### config.mk
export PLATFORM = asap7
export DESIGN_NAME = shift_add_multiplier
export DESIGN_NICKNAME = d
export VERILOG_FILES = /design/src/rtl/shift_add_multiplier.sv
export SDC_FILE = /design/constraint.sdc
export NUM_CORES = 1
export LEC_CHECK = 0
export BUFFER_PORTS_ARGS = -buffer_cell BUFx2_ASAP7_75t_R
export CAP_MARGIN = 0
export CORE_ASPECT_RATIO = 0.8
export CORE_UTILIZATION = 40
export CORNER = BC
export CTS_BUF_LIST = BUFx2_ASAP7_75t_R
export CTS_CLUSTER_SIZE = 30
export DETAILED_ROUTE_END_ITERATION = 7
export PLACE_DENSITY = 0.58
export SYNTH_ARGS = -nofsm -noshare
export SYNTH_HDL_FRONTEND = slang
export SYNTH_SLANG_ARGS = --single-unit
export TNS_END_PERCENT = 10
### constraint.sdc
# times in ps, capacitances in fF
create_clock -name clk -period 750 [get_ports clk]
set_input_delay 225 -clock clk [delete_from_list [all_inputs] [get_ports clk]]
set_output_delay 225 -clock clk [all_outputs]
set_load 5 [all_outputs]
### src/rtl/shift_add_multiplier.sv
// shift_add_multiplier: sequential shift-and-add multiplier.
// Loads two DATAWIDTH-bit operands on an active-low start request, adds one
// partial product per clock for DATAWIDTH clocks, then presents the
// 2*DATAWIDTH-bit product together with a one-cycle done pulse and an
// active-low write strobe for the downstream result register.
// Optional build macro MULT_SIGNED_EN: operands are treated as two's complement.
// Their magnitudes are multiplied, and the sign is applied on completion.
module shift_add_multiplier #(
    parameter int DATAWIDTH = 8
) (
    input  logic                     clk,
    input  logic                     lowRst,
    input  logic                     lowStart,
    input  logic [DATAWIDTH-1:0]     A,
    input  logic [DATAWIDTH-1:0]     B,
    output logic [2*DATAWIDTH-1:0]   Product,
    output logic                     busy,
    output logic                     done,
    output logic                     lowWrOut
);

    localparam int PW = 2 * DATAWIDTH;
    localparam int CW = $clog2(DATAWIDTH + 1);

    typedef enum logic [1:0] {
        IDLE = 2'd0,
        CALC = 2'd1,
        DONE = 2'd2
    } state_t;

    state_t          state;
    logic [PW-1:0]   mcand;
    logic [PW-1:0]   acc;
    logic [DATAWIDTH-1:0] mlr;
    logic [CW-1:0]   cnt;
    logic            neg;
    logic [PW-1:0]   acc_sum;

`ifdef MULT_SIGNED_EN
    // Unsigned magnitude of a two's complement word; the most negative value
    // maps onto 2^(DATAWIDTH-1), which still fits in DATAWIDTH unsigned bits.
    function automatic logic [DATAWIDTH-1:0] magnitude(input logic [DATAWIDTH-1:0] x);
        return x[DATAWIDTH-1] ? (DATAWIDTH'(0) - x) : x;
    endfunction
`endif

    // Applies the result sign; negating zero yields zero, so there is no -0.
    function automatic logic [PW-1:0] apply_sign(input logic [PW-1:0] v, input logic n);
        return n ? (PW'(0) - v) : v;
    endfunction

    // Accumulator value after the current partial-product step.
    assign acc_sum = mlr[0] ? (acc + mcand) : acc;

    // Control FSM and datapath; all outputs are registered.
    always_ff @(posedge clk or negedge lowRst) begin
        if (!lowRst) begin
            state    <= IDLE;
            mcand    <= '0;
            acc      <= '0;
            mlr      <= '0;
            cnt      <= '0;
            neg      <= 1'b0;
            Product  <= '0;
            busy     <= 1'b0;
            done     <= 1'b0;
            lowWrOut <= 1'b1;
        end else begin
            done     <= 1'b0;
            lowWrOut <= 1'b1;
            case (state)
                IDLE: begin
                    if (!lowStart) begin
`ifdef MULT_SIGNED_EN
                        mcand <= PW'(magnitude(A));
                        mlr   <= magnitude(B);
                        neg   <= A[DATAWIDTH-1] ^ B[DATAWIDTH-1];
`else
                        mcand <= PW'(A);
                        mlr   <= B;
                        neg   <= 1'b0;
`endif
                        acc   <= '0;
                        cnt   <= CW'(DATAWIDTH);
                        busy  <= 1'b1;
                        state <= CALC;
                    end
                end
                CALC: begin
                    acc   <= acc_sum;
                    mcand <= mcand << 1;
                    mlr   <= mlr >> 1;
                    cnt   <= cnt - 1'b1;
                    if (cnt == CW'(1)) begin
                        Product  <= apply_sign(acc_sum, neg);
                        busy     <= 1'b0;
                        done     <= 1'b1;
                        lowWrOut <= 1'b0;
                        state    <= DONE;
                    end
                end
                DONE: begin
                    state <= IDLE;
                end
                default: begin
                    state <= IDLE;
                end
            endcase
        end
    end

endmodule

==> impl_metrics.tcl <==
set metrics [dict create \
    ys_seq_area_frac 0.381 \
    yosys_warnings 1 \
    ios 38 \
    final_nets 541 \
    outcome "complete, no violations" \
    gp_congestion 0.533 \
    synthDistinctLibCells 42 \
    grt_util_all_layers 0.0715 \
    grt_pass1_wl_mm 1.99 \
    clock_latency_ps 47 \
    path_class "flop to flop" \
    synth_xor_area_frac 0.0888 \
    grt-ovfl-total 0 \
    drt_iter0_markers 107 \
    reg2reg_from "state[0]" \
    post_drt_wl_per_cell_um 2.05 \
    fp.dieArea_um2 217 \
    die-width_um 16.2 \
    crit_path_end_kind "flop" \
    finalSetupViolCount 0 \
    hpwl_um 854 \
    finalHoldViolCount 0 \
    p_clk_frac 0.068 \
    synthFlopType "DFFASRHQNx1" \
    required_ps 795 \
    synth_fa_ha_area_frac 0.0214 \
    hold_path.class "flop to flop" \
    cts_buffers 9 \
    vias 4342 \
    fmax_mhz 2870 \
    clockRootBuffer "BUFx2" \
    rows 41 \
    synth_top_area_frac 0.381 \
    cp_max_fo 26 \
    yosys_register_bits 65 \
    synth_comb_area_leader "compound AO/OA/AOI/OAI gates" \
    p_sw_frac 0.449 \
    netlist_instances 447 \
    rrSetupSlack_ps 401 \
    min_delay_path_depth 1 \
    yosysMostFrequentCell "DFFASRHQNx1" \
    holdPathEnd "mlr[6]" \
    cts_setup_buffers 0 \
    finalCritPeriodShare 0.465 \
    die_h_um 13.4 \
    synth-compound-area-share 0.252 \
    syn_avg_cell_area_um2 0.145 \
    port-buffer-count 37 \
    core_um2 157 \
    cts_resized 0 \
    drc 0 \
    drv_slew 0 \
    tightest_slew_ps 201 \
    p_leak_nw 35.2 \
    finalWirelength_mm 1.25 \
    cts_buffer_depth 2 \
    setup_tns_ps 0 \
    antenna_cells 0 \
    post-route-min-period_ps 349 \
    synthTopCellsByArea "DFFASRHQNx1 (38%), NAND2x1 (4.6%), AOI21x1 (4.1%)" \
    initial_utilization 0.413 \
    drv_cap 0 \
    skew_ps 4.31 \
    cellPowerDensity_nw_per_um2 14500 \
    grt_pass1_vias 3928 \
    syn2layout_area_growth_pct 9.26 \
    drive_above_1_share 0.323 \
    internal-power_uw 566 \
    grt_max_degree 51 \
    rsz0062_at_grt "no" \
    path_clk_slew_ps 24 \
    max_slew_margin 0.373 \
    reg2reg_depth 8 \
    yosys-top-cells-count "DFFASRHQNx1 (65), INVx1 (43), NAND2x1 (34)" \
    switchingPower_uw 462 \
    crit_arrival_ps 394 \
    drt-vias-per-instance 7.14 \
    cts_tree "built" \
    yosysTopAreaCell "DFFASRHQNx1" \
    ant_nets 0 \
    syn-cell-area_um2 64.7 \
    cts_hold_buffers 0 \
    synthSimpleGateAreaFrac 0.174 \
    placed_cells 592 \
    hp-start "mlr[6]" \
    comb_power_share 0.623 \
    cp-start-kind "flop" \
    cts_htree_levels 3 \
    finalNonFillerCells 608 \
    ir_drop_mv 2.89 \
    synthArstFlopShare 1.00 \
    firstDrtPassIters 4 \
    cts_sinks 65 \
    sequentialPowerShare 0.309 \
    worst_r2r_endpoint "Product[15]" \
]
==> logic make-up after synthesis <==
| kind of cell | count (synthesis) |
|---|---|
| fa+ha+maj | 10 |
| buf+inv | 83 |
| flops | 65 |
| simple gates | 121 |
| xor+xnor | 35 |
| compound gates | 132 |
| other cells | 1 |
==> through the flow <==
stage          utilization  total power, mW  worst slack (ps)  hold slack, ps  cell area [µm²]
6_report             0.451             1.03               401            39.2             70.7
5_1_grt              0.451             1.07               385            40.6             70.7
4_1_cts              0.451             1.03               399            39.3             70.7
3_5_place_dp         0.444            0.962               367            38.8             69.6
3_3_place_gp         0.443            0.955               329            38.4             69.3
2_1_floorplan            -            0.912               419            37.2             67.5
==> worst max-delay path, cell delays in order (launching register included) <==
cell	delay (ps)
DFFASRHQNx1	53
INVx1	29
AND2x2	38
AND2x2	52
INVx1	68
OR3x1	37
AO31x2	16
OA21x2	11
OA211x2	25
==> final cells by class <==
class                   instances  area, µm²
repair buffers                 39       3.05
fillers                       814       85.9
inverters                      43       1.88
well taps                      82       2.39
clock buffers                  12      0.875
flip-flops and latches         65       24.6
multi-input cells             298       34.8
clock inverters                 4      0.248
tie cells                      65       2.84
==> sequential cells by signal, indices dropped and copies added (netlist names) <==
| name | count |
|---|---|
| Product | 16 |
| acc | 16 |
| mcand | 16 |
| mlr | 8 |
| cnt | 4 |
| state | 2 |
| busy | 1 |
| done | 1 |
| lowWrOut | 1 |
==> per-layer routing <==
metal,wire [µm],track usage
M5,28,0.0188
M3,571,0.128
M4,104,0.0235
M2,542,0.183
M6,0,0
M7,0,0
==> cells in the final DEF, fill, tap and decap left out, drive strengths merged, types with 3 or more instances in the layout <==
master,count
DFFASRHQN,65
TIEHI,65
BUF,51
INV,47
NAND2,34
AO21,25
XNOR2,25
AOI21,23
OA211,23
AND2,16
OAI22,16
OR3,16
OR2,15
AND3,14
OA21,11
OAI21,10
XOR2,10
MAJ,9
NOR2,7
AOI211,5
OR4,5
AND4,4
OR5,3
OA22,3
AO221,3
AO22,3
NOR3,3
==> how the worst max path moves through the flow <==
stage                start           to  depth (start not counted)  slack, ps
2_1_floorplan     lowStart    mcand[10]                          4        419
3_3_place_gp      lowStart       cnt[3]                          5        329
3_5_place_dp      lowStart      acc[10]                          3        367
4_1_cts        Product[14]  Product[14]                          2        399
5_1_grt           state[0]  Product[15]                          8        385
6_report          state[0]  Product[15]                          8        401
==> power groups by stage <==
stage / Sequential [mW] / Clock [mW] / Combinational, mW
2_1_floorplan: 0.256 / 0 / 0.656
3_3_place_gp: 0.322 / 0 / 0.633
3_5_place_dp: 0.322 / 0 / 0.640
4_1_cts: 0.318 / 0.0722 / 0.642
5_1_grt: 0.324 / 0.0764 / 0.669
6_report: 0.318 / 0.0703 / 0.640
Note: power is estimated with default switching activity, not from simulation.
